`src/rtl/adventure_pkg.sv`:
```
// Shared types and defaults for the adventure-game room controller.
package adventure_pkg;

  typedef enum logic [2:0] {
    CAVE      = 3'd0,
    TUNNEL    = 3'd1,
    RIVER     = 3'd2,
    STASH     = 3'd3,
    DEN       = 3'd4,
    GRAVEYARD = 3'd5,
    VAULT     = 3'd6
  } room_t;

  localparam int MAX_MOVES_DEFAULT = 31;

  function automatic logic isTerminal(input room_t r);
    return (r == GRAVEYARD) || (r == VAULT);
  endfunction

endpackage

```
`src/rtl/sword_latch.sv`:
```
// Set-only flag: once sw is seen high on a rising edge, v stays high until R_n.
module sword_latch (
  input  logic clock,
  input  logic R_n,
  input  logic sw,
  output logic v
);

  logic v_q;

  always_ff @(posedge clock or negedge R_n) begin
    if (!R_n) v_q <= 1'b0;
    else if (sw) v_q <= 1'b1;
  end

  assign v = v_q;

endmodule

```
`src/rtl/adventure_ctrl.sv`:
```
// Top-level game FSM: room register, exits, dragon resolution and move counter.
// Optional move budget enforcement is built when ADV_MOVE_LIMIT_EN is defined.
module adventure_ctrl
  import adventure_pkg::*;
#(
  parameter int MAX_MOVES = MAX_MOVES_DEFAULT,
  parameter int CNT_W     = $clog2(MAX_MOVES + 1)
) (
  input  logic             clock,
  input  logic             R_n,
  input  logic             N,
  input  logic             S,
  input  logic             E,
  input  logic             W,
  output logic [2:0]       room,
  output logic             sword,
  output logic             win,
  output logic             lose,
  output logic [CNT_W-1:0] moves
);

  localparam logic [CNT_W-1:0] MaxCnt = CNT_W'(MAX_MOVES);

  room_t            room_q, room_d, target;
  logic [CNT_W-1:0] moves_q, moves_d;
  logic             dirValid, moveOk, atLimit, swStrobe, swordHeld;

  always_ff @(posedge clock or negedge R_n) begin
    if (!R_n) begin
      room_q  <= CAVE;
      moves_q <= '0;
    end else begin
      room_q  <= room_d;
      moves_q <= moves_d;
    end
  end

  always_comb begin
    target   = room_q;
    dirValid = $onehot({N, S, E, W});
    atLimit  = (moves_q == MaxCnt);
    if (dirValid) begin
      unique case (room_q)
        CAVE:    if (E) target = TUNNEL;
        TUNNEL:  if (W) target = CAVE; else if (S) target = RIVER;
        RIVER:   if (N) target = TUNNEL; else if (W) target = STASH; else if (E) target = DEN;
        STASH:   if (E) target = RIVER;
        default: target = room_q;
      endcase
    end
    // DEN and terminal rooms never produce a different target, so moveOk stays low there
    moveOk  = dirValid && (target != room_q);
    room_d  = room_q;
    moves_d = moves_q;
    if (room_q == DEN) begin
      room_d = swordHeld ? VAULT : GRAVEYARD;
    end else if (moveOk) begin
`ifdef ADV_MOVE_LIMIT_EN
      room_d = atLimit ? GRAVEYARD : target;
`else
      room_d = target;
`endif
      if (!atLimit) moves_d = moves_q + CNT_W'(1);
    end
  end

  always_comb begin
    swStrobe = (room_q == STASH);
    win      = (room_q == VAULT);
    lose     = (room_q == GRAVEYARD) && isTerminal(room_q);
  end

  sword_latch uSwordLatch (
    .clock (clock),
    .R_n   (R_n),
    .sw    (swStrobe),
    .v     (swordHeld)
  );

  assign room  = room_q;
  assign sword = swordHeld;
  assign moves = moves_q;

endmodule
```
`config.mk`:
```
export PLATFORM = ihp-sg13g2
export DESIGN_NAME = adventure_ctrl
export DESIGN_NICKNAME = d
export VERILOG_FILES = /design/src/rtl/adventure_pkg.sv /design/src/rtl/sword_latch.sv /design/src/rtl/adventure_ctrl.sv
export SDC_FILE = /design/constraint.sdc
export NUM_CORES = 1
export LEC_CHECK = 0
export BUFFER_PORTS_ARGS = -buffer_cell sg13g2_buf_2
export CAP_MARGIN = 20
export CORE_AREA = 18 18 81 84
export DETAILED_ROUTE_END_ITERATION = 16
export DIE_AREA = 0 0 99 102
export GPL_TIMING_DRIVEN = 0
export MAX_ROUTING_LAYER = Metal4
export PLACE_DENSITY_LB_ADDON = 0.15
export SYNTH_ARGS = -nofsm -noshare
export SYNTH_HDL_FRONTEND = slang
export SYNTH_SLANG_ARGS = --single-unit
```
`constraint.sdc`:
```
create_clock -name clock -period 1.9 [get_ports clock]
set_clock_uncertainty 0.15 [all_clocks]
set_input_delay 0.38 -clock clock [delete_from_list [all_inputs] [get_ports clock]]
set_output_delay 0.38 -clock clock [all_outputs]
set_load 0.05 [all_outputs]
```
==> flow_summary.json, run 1 <==
{
  "routed_wl_um": 2013,
  "cap_violations": 0,
  "critPathBufInv": 3,
  "period_share_pct": 85.06,
  "max_stage_delay_ns": 0.24,
  "firstDrtPassIters": 4,
  "avgSynthCellArea_sq_um": 15.63,
  "dieArea_sq_um": 10100,
  "taps": 0,
  "yosys_warnings": 1,
  "crit_cells": 5,
  "reg2reg_slack_ns": 0.42,
  "drc": 0,
  "p_leak_nw": 176.9,
  "vdd_ir_drop_max_uv": 1382,
  "slew_headroom_pct": 90.81,
  "crit_fanout": 8,
  "synth_cell_types": 22,
  "dp_hpwl_um": 1620,
  "worstSkewPairLatency_ns": 0.16,
  "crit_required_ns": 1.37,
  "postCtsSetupBuffers": 0,
  "num_io_pins": 17,
  "grt_max_degree": 9,
  "path_cells": "buf_16 -> buf_1 -> nor2b_1 -> and2_1 -> buf_2",
  "cts_buffers": 3,
  "synthTopCellsByArea": "dfrbpq_1 (43%), buf_16 (4.5%), nand3_1 (4.5%)",
  "min_from": "moves[1]",
  "holdPathEnd": "moves[1]",
  "crit_path_start_kind": "flip-flop",
  "syn_to_final_growth_pct": 19.64,
  "die_h_um": 102,
  "grt_pass1_vias": 569,
  "rsz0062_at_grt": "false",
  "numPortBuffers": 16,
  "vias": 517,
  "dr_wl_metal3_um": 1008,
  "ctsResizeCount": 0,
  "clockBufferDepth": 2,
  "via_per_inst": 5.875,
  "period_needed_ns": 1.616,
  "hp-class": "reg2reg",
  "gp_congestion": 0.6064,
  "seq_area_frac_synth_pct": 43.40,
  "tightest_slew_ns": 0.2305,
  "drt-initial-drc-count": 36,
  "drv_fanout": 0,
  "fp.dieW_um": 99,
  "critPathTopFamily": "buffers and inverters",
  "min_path_cells": 1,
  "ys_ff_latch": 9,
  "r2r_start": "room[1]",
  "antenna_found_initial": 0,
  "syn_nets": 71,
  "start_util_pct": 25.34,
  "cellPowerDensity_nw_per_um2": 284.4,
  "outcome": "finished clean",
  "cts_tree": "done",
  "r2r_end": "moves[3]",
  "hold_viol": 0,
  "cp-end-kind": "output port",
  "metal4_length_um": 18,
  "root_buffer": "buf_2",
  "grt_usage_pct": 4.132,
  "post_drt_wl_per_cell_um": 22.88,
  "setup_viol": 0,
  "netlist_area_sq_um": 1016,
  "grt_overflow": 0,
  "path_clk_slew_ns": 0.06,
  "hold_buffers": 0,
  "grt_pass1_wl_um": 3297,
  "maxSlewViolCount": 0,
  "layout-drive-gt1-share_pct": 23.86,
  "rows": 17,
  "clock-sinks": 9,
  "htree_levels": 1,
  "final_util_pct": 30.32,
  "netlist_instances": 65,
  "crit_slowest_cell": "dfrbpq_1",
  "yosysTopAreaCellShare_pct": 43.40,
  "metal2_length_um": 987,
  "r2r_cells": 7,
  "topRoutingLayerUsed": "Metal4",
  "arrival_ns": 1.09,
  "route.antenna.remaining_nets": 0,
  "path_class": "reg2out",
  "max_freq_ghz": 0.6188,
  "tns_ns": 0,
  "finalNetCount": 95,
  "synth_area_leader_cell": "dfrbpq_1",
  "coreArea_sq_um": 4010,
  "num_antenna_cells": 0
}
power breakdown:
part / internal (mW) / switching [mW] / total, mW
sequential: 0.250 / 0.000590 / 0.250
clock: 0.0329 / 0.0404 / 0.0735
combinational: 0.00897 / 0.0130 / 0.0220
total: 0.292 / 0.0540 / 0.346
worst max path at each step:
stage                       start        to
final                     room[1]       win
after global routing      room[1]       win
after CTS                 room[1]       win
after detailed placement        S  moves[3]
after global placement          S  moves[3]
after floorplan           room[2]      lose
sequential cells by signal, summed over array words and instances (netlist names):
name and cells:
moves 5, room 3, uSwordLatch.v 1
final cells by class:
| class | count | area (sq um) |
|---|---|---|
| timing repair buffer | 19 | 166.9 |
| clock inverter | 1 | 5.443 |
| multi-input combinational | 52 | 513.5 |
| sequential | 9 | 440.9 |
| clock buffer | 3 | 27.22 |
| fill | 288 | 2794 |
| buffer | 1 | 45.36 |
| inverter | 3 | 16.33 |
worst register-to-register path, stage delays in order (launching register included):
cell,delay [ns]
dfrbpq_1,0.24
buf_16,0.10
buf_1,0.15
nor2_2,0.08
or4_1,0.17
a22oi_1,0.20
nand3_1,0.14
mux2_1,0.15
logic make-up after synthesis:
group                     share of synthesized area, %
and+or+nand+nor                                  33.57
AOI/OAI and AO/OA                                10.89
DFF                                              43.40
buffers and inverters                            6.072
xor gates and xnor gates                         4.286
muxes                                            1.786
synth_stat cells:
master and instances:
mux2_1 1, dfrbpq_1 9, a21o_1 2, and2_1 4
and3_1 1, nand2b_1 3, o21ai_1 4, a22oi_1 2
nor2_1 3, nor2_2 1, xnor2_1 3, nor2b_1 5
nor3_1 5, nand3_1 5, or2_1 1, buf_16 1
or3_1 2, or4_1 1, inv_1 3, nand2_1 5
nor4_1 1, a21oi_1 3
per-stage QoR:
step	setup slack [ns]	cells	hold slack (ns)	instance area [sq um]	power (mW)
finish	0.2839	88	0.1501	1216	0.3457
global route	0.1745	88	0.1887	1216	0.3618
global placement	0.4033	81	0.1321	1161	0.2755
floorplan	0.3750	65	0.2671	1016	0.2648
detailed placement	0.4074	84	0.1382	1183	0.2761
CTS	0.2630	88	0.1562	1216	0.3499
layout by cell type (no fill, tap or decap):
cell type / instances
inv_1: 4
nand2_1: 5
nor2_1: 3
nand2b_1: 3
a21oi_1: 3
buf_1: 3
mux2_1: 1
and2_1: 4
o21ai_1: 4
a22oi_1: 2
or3_1: 2
nor2b_1: 5
or4_1: 1
xnor2_1: 3
nor2_2: 1
or2_1: 1
buf_16: 1
and3_1: 1
nand3_1: 5
nor3_1: 5
buf_2: 19
dfrbpq_1: 9
nor4_1: 1
a21o_1: 2
metal layers:
layer,GRT usage [%],up-vias
Metal1,-,281
Metal2,7.240,228
Metal3,4.942,8
Metal4,0,0
Metal5,-,-
No activity file was read; power rests on OpenSTA's default activity.
==> run 2: changes to the inputs <==
==> constraint.sdc (replaced) <==
create_clock -name clock -period 1.6 [get_ports clock]
set_clock_uncertainty 0.15 [all_clocks]
set_input_delay 0.24 -clock clock [delete_from_list [all_inputs] [get_ports clock]]
set_output_delay 0.24 -clock clock [all_outputs]
set_load 0.05 [all_outputs]
==> flow_summary.json, run 2 (synthesized netlist as in run 1, its figures left out) <==
{
  "outcome": "finished clean",
  "n_fill_cell": 289,
  "r2r_cells": 8,
  "final_common_cell": "buf_2",
  "grt_pass1_vias": 569,
  "r2r_start": "room[1]",
  "arrival_ns": 1.08,
  "root_buffer": "buf_2",
  "tns_ns": 0,
  "taps": 0,
  "cp-end-kind": "output port",
  "p_leak_nw": 175.7,
  "rsz0062_at_grt": "false",
  "postPlaceCellArea_sq_um": 1183,
  "path_class": "reg2out",
  "clockBufferDepth": 2,
  "rows": 17,
  "setup_viol": 0,
  "via_per_inst": 5.878,
  "finalNetCount": 97,
  "grt_overflow": 0,
  "hp-class": "in2async",
  "numPortBuffers": 16,
  "ctsResizeCount": 0,
  "final_util_pct": 30.72,
  "layout-drive-gt1-share_pct": 24.44,
  "num_io_pins": 17,
  "largest_register_ffs": 5,
  "stdcell_area_sq_um": 1232,
  "cts_tree": "done",
  "hold_buffers": 0,
  "r2r_end": "moves[3]",
  "worstSetupStartpoint": "room[1]",
  "reg2reg_slack_ns": 0.14,
  "crit_required_ns": 1.21,
  "vdd_ir_drop_max_uv": 1641,
  "num_antenna_cells": 0,
  "hold_viol": 0,
  "cellPowerDensity_nw_per_um2": 334.0,
  "dieArea_sq_um": 10100,
  "postCtsSetupBuffers": 0,
  "vias": 529,
  "worstSkewPairLatency_ns": 0.16,
  "final_cell_mix": "buf_2 (20), dfrbpq_1 (9)",
  "cts_buffers": 3,
  "syn_to_final_growth_pct": 21.25,
  "period_needed_ns": 1.470,
  "drt-initial-drc-count": 46,
  "tightest_slew_ns": 0.2359,
  "max_freq_ghz": 0.6804,
  "dp_hpwl_um": 1620,
  "crit_fanout": 8,
  "crit_path_start_kind": "flip-flop",
  "htree_levels": 1,
  "maxSlewViolCount": 0,
  "grt_usage_pct": 4.132,
  "drv_fanout": 0,
  "coreArea_sq_um": 4010,
  "grt_max_degree": 9,
  "die_h_um": 102,
  "slew_headroom_pct": 90.59,
  "route.antenna.remaining_nets": 0,
  "firstDrtPassIters": 4,
  "antenna_found_initial": 0,
  "fp.dieW_um": 99,
  "gp_congestion": 0.6064,
  "start_util_pct": 25.34,
  "drc": 0,
  "post_drt_wl_per_cell_um": 22.38,
  "routed_wl_um": 2014,
  "cap_violations": 0,
  "clock-sinks": 9,
  "path_clk_slew_ns": 0.05,
  "grt_pass1_wl_um": 3297,
  "period_share_pct": 91.85
}
## run 2: cell count changes in the layout (fill, tap and decap cells not counted), sizes merged
cell	previous run	this run
buf	23	25
## run 2: per-stage QoR
step                std cells  hold WS [ns]  total power, mW  worst slack [ns]
floorplan                  65        0.1870           0.3144            0.2150
global placement           81        0.1321           0.3272            0.2433
detailed placement         84        0.1382           0.3279            0.1224
CTS                        88        0.1067           0.4155            0.1007
global route               90       0.09167           0.4297           0.01454
finish                     90        0.1112           0.4115            0.1303
## run 2: power by group
| group | internal (mW) | switching [mW] |
|---|---|---|
| sequential | 0.296 | 0.000697 |
| clock | 0.0391 | 0.0489 |
| combinational | 0.0107 | 0.0155 |
| total | 0.346 | 0.0652 |
## run 2: final cells by class
class | instances | area, sq um | area share, %
timing repair buffer | 21 | 183.3 | 14.87
multi-input combinational | 52 | 513.5 | 41.68
inverter | 3 | 16.33 | 1.325
buffer | 1 | 45.36 | 3.682
clock buffer | 3 | 27.22 | 2.209
clock inverter | 1 | 5.443 | 0.4418
sequential | 9 | 440.9 | 35.79
## run 2: worst max path at each step
stage | end | slack [ns]
4_1_cts | moves[3] | 0.10
2_1_floorplan | lose | 0.21
3_5_place_dp | moves[3] | 0.12
6_report | win | 0.13
3_3_place_gp | moves[3] | 0.24
5_1_grt | win | 0.01
## run 2: critical path: stages, from the launching register on
cell and delay [ns]:
dfrbpq_1 0.24, buf_16 0.10, buf_1 0.15, nor2b_1 0.19, and2_1 0.12, buf_2 0.14
## run 2: routing by layer
metal	vias up	track usage, %	wire length [um]	share of wire [%]
Metal1	285	-	-	-
Metal2	240	7.240	974	48
Metal3	4	4.942	1026	51
Metal4	0	0	14	0.70
Metal5	-	-	0	0
==> run 3: changes to the inputs <==
--- a/config.mk
+++ b/config.mk
@@ -5,6 +5,7 @@
 export SDC_FILE = /design/constraint.sdc
 export NUM_CORES = 1
 export LEC_CHECK = 0
+export ABC_AREA = 1
 export BUFFER_PORTS_ARGS = -buffer_cell sg13g2_buf_2
 export CAP_MARGIN = 20
 export CORE_AREA = 18 18 81 84
==> flow_summary.json, run 3 <==
{
  "outcome": "finished clean",
  "setup_viol": 0,
  "syn_nets": 120,
  "max_stage_delay_ns": 0.24,
  "dr_wl_metal3_um": 928,
  "vdd_ir_drop_max_uv": 754.0,
  "final_common_cell": "nand2_1",
  "crit_fanout": 8,
  "synth_cell_types": 19,
  "netlist_instances": 114,
  "coreArea_sq_um": 4010,
  "routed_wl_um": 2415,
  "dieArea_sq_um": 10100,
  "post_drt_wl_per_cell_um": 17.63,
  "path_class": "reg2reg",
  "ys.flop_type": "dfrbpq_1",
  "postPlaceCellArea_sq_um": 1571,
  "yosysTopAreaCellShare_pct": 31.23,
  "crit_slowest_cell": "dfrbpq_1",
  "cts_buffers": 3,
  "slew_headroom_pct": 90.79,
  "hp-class": "in2async",
  "metal4_length_um": 131,
  "seq_area_frac_synth_pct": 31.23,
  "period_share_pct": 92.93,
  "stdcell_area_sq_um": 1613,
  "crit_path_start_kind": "flip-flop",
  "metal2_length_um": 1356,
  "pre_cts_ws_ns": -0.00003897,
  "cts_tree": "done",
  "drc": 0,
  "multi_input_area_sq_um": 765.7,
  "fp.dieW_um": 99,
  "yosys_warnings": 1,
  "r2r_cells": 13,
  "cap_violations": 0,
  "synth_commonest_cells": "nand2_1 (35), inv_1 (13), nand3_1 (11)",
  "clockBufferDepth": 2,
  "drv_fanout": 0,
  "cellPowerDensity_nw_per_um2": 251.6,
  "grt_usage_pct": 4.910,
  "path_clk_slew_ns": 0.05,
  "route.antenna.remaining_nets": 0,
  "r2r_end": "moves[3]",
  "final_cell_mix": "nand2_1 (35), buf_2 (20), inv_1 (14), nand3_1 (11), nand2_2 (10)",
  "critPathBufInv": 3,
  "htree_levels": 1,
  "taps": 0,
  "reg2reg_slack_ns": 0.11,
  "via_per_inst": 5.358,
  "hold_viol": 0,
  "p_leak_nw": 158.1,
  "synth_area_leader_cell": "dfrbpq_1",
  "drt-initial-drc-count": 68,
  "synthTopCellsByArea": "dfrbpq_1 (31%), nand2_1 (18%), nand2_2 (7.7%)",
  "critPathTopFamily": "simple AND/OR/NAND/NOR gates",
  "grt_max_degree": 9,
  "netlist_area_sq_um": 1412,
  "hold_buffers": 0,
  "path_cells": "buf_16 -> buf_2 -> nand3_1 -> buf_1 -> nor2_1 -> nor2_1 -> nand2_1 -> nand2_2 -> nand2_2 -> nand2_2 -> nand2_2 -> nand2_1 -> nand2_1",
  "dp_hpwl_um": 2015,
  "num_antenna_cells": 0,
  "grt_pass1_vias": 717,
  "period_needed_ns": 1.487,
  "avgSynthCellArea_sq_um": 12.38,
  "rows": 17,
  "firstDrtPassIters": 4,
  "clock-sinks": 9,
  "synth.most_common_cell": "nand2_1",
  "largest_register_ffs": 5,
  "crit_top_cell": "nand2_2",
  "crit_required_ns": 1.50,
  "numPortBuffers": 16,
  "grt_pass1_wl_um": 3909,
  "gp_congestion": 0.5807,
  "finalNetCount": 144,
  "worst_slack_ns": 0.1131,
  "root_buffer": "buf_2",
  "seqCellArea_sq_um": 440.9,
  "layout-drive-gt1-share_pct": 31.39,
  "rsz0062_at_grt": "false",
  "vias": 734,
  "n_fill_cell": 261,
  "tightest_slew_ns": 0.2308,
  "r2r_start": "room[1]",
  "final_util_pct": 40.23,
  "start_util_pct": 35.20,
  "arrival_ns": 1.39,
  "cp-end-kind": "flip-flop",
  "maxSlewViolCount": 0,
  "grt_overflow": 0,
  "die_h_um": 102,
  "antenna_found_initial": 0,
  "max_freq_ghz": 0.6726,
  "ys_ff_latch": 9,
  "worstSkewPairLatency_ns": 0.16,
  "syn_to_final_growth_pct": 14.27,
  "num_io_pins": 17
}
-- run 3: cell count changes in the layout (fill, tap and decap cells not counted), moves of 3 or more --
cell / change
nand2_1: +30
inv_1: +10
nand2_2: +10
nand3_1: +6
nor2_1: +6
nor2_2: +5
and2_1: -4
nand2b_1: -3
nor2b_1: -3
-- run 3: metal layers --
metal / share of wire (%) / up-vias / track usage [%]
Metal5: 0 / - / -
Metal4: 5.4 / 0 / 0.4701
Metal2: 56 / 301 / 9.967
Metal3: 38 / 25 / 4.422
Metal1: - / 408 / -
-- run 3: cell families (layout without fill, tap and decap cells) --
family          after synthesis  count (layout)  synth area share, %
compound gates                4               4                2.828
xor+xnor                      1               1                1.028
buf+inv                      18              41                14.52
flops                         9               9                31.23
simple gates                 82              82                50.39
-- run 3: timing repair --
| action | 4_1_cts | 5_1_grt |
|---|---|---|
| pin swaps | 0 | 1 |
| resized for setup | 1 | 0 |
| setup endpoints to repair | 2 | 4 |
| setup buffers | 0 | 1 |
-- run 3: how the worst max path moves through the flow --
stage	from	end	slack (ns)	depth (start not counted)
after global routing	room[1]	moves[1]	0.002	12
after CTS	room[1]	moves[3]	0.10	12
final	room[1]	moves[3]	0.11	13
after floorplan	room[0]	lose	0.19	3
after detailed placement	room[1]	moves[3]	-0.00004	13
after global placement	W	moves[2]	0.28	13
-- run 3: stage by stage --
stage / power [mW] / TNS (ns) / hold slack [ns] / std cells
3_3_place_gp: 0.3208 / 0 / 0.1338 / 130
6_report: 0.4059 / 0 / 0.09887 / 137
4_1_cts: 0.4064 / 0 / 0.1005 / 136
5_1_grt: 0.4193 / 0 / 0.09058 / 137
2_1_floorplan: 0.3092 / 0 / 0.1870 / 114
3_5_place_dp: 0.3217 / -0.00003897 / 0.1405 / 132
-- run 3: area by class of cell --
type	count	area share, %
Timing Repair Buffer	19	10.46
Clock inverter	1	0.3375
Inverter	16	7.087
Multi-Input combinational cell	87	47.47
Clock buffer	3	1.687
Sequential cell	9	27.33
Buffer	2	5.624
-- run 3: report_power, final --
group | switching (mW) | total, mW | internal (mW)
clock network | 0.0496 | 0.0888 | 0.0391
logic | 0.0161 | 0.0256 | 0.00951
registers | 0 | 0.291 | 0.291
total | 0.0657 | 0.406 | 0.340
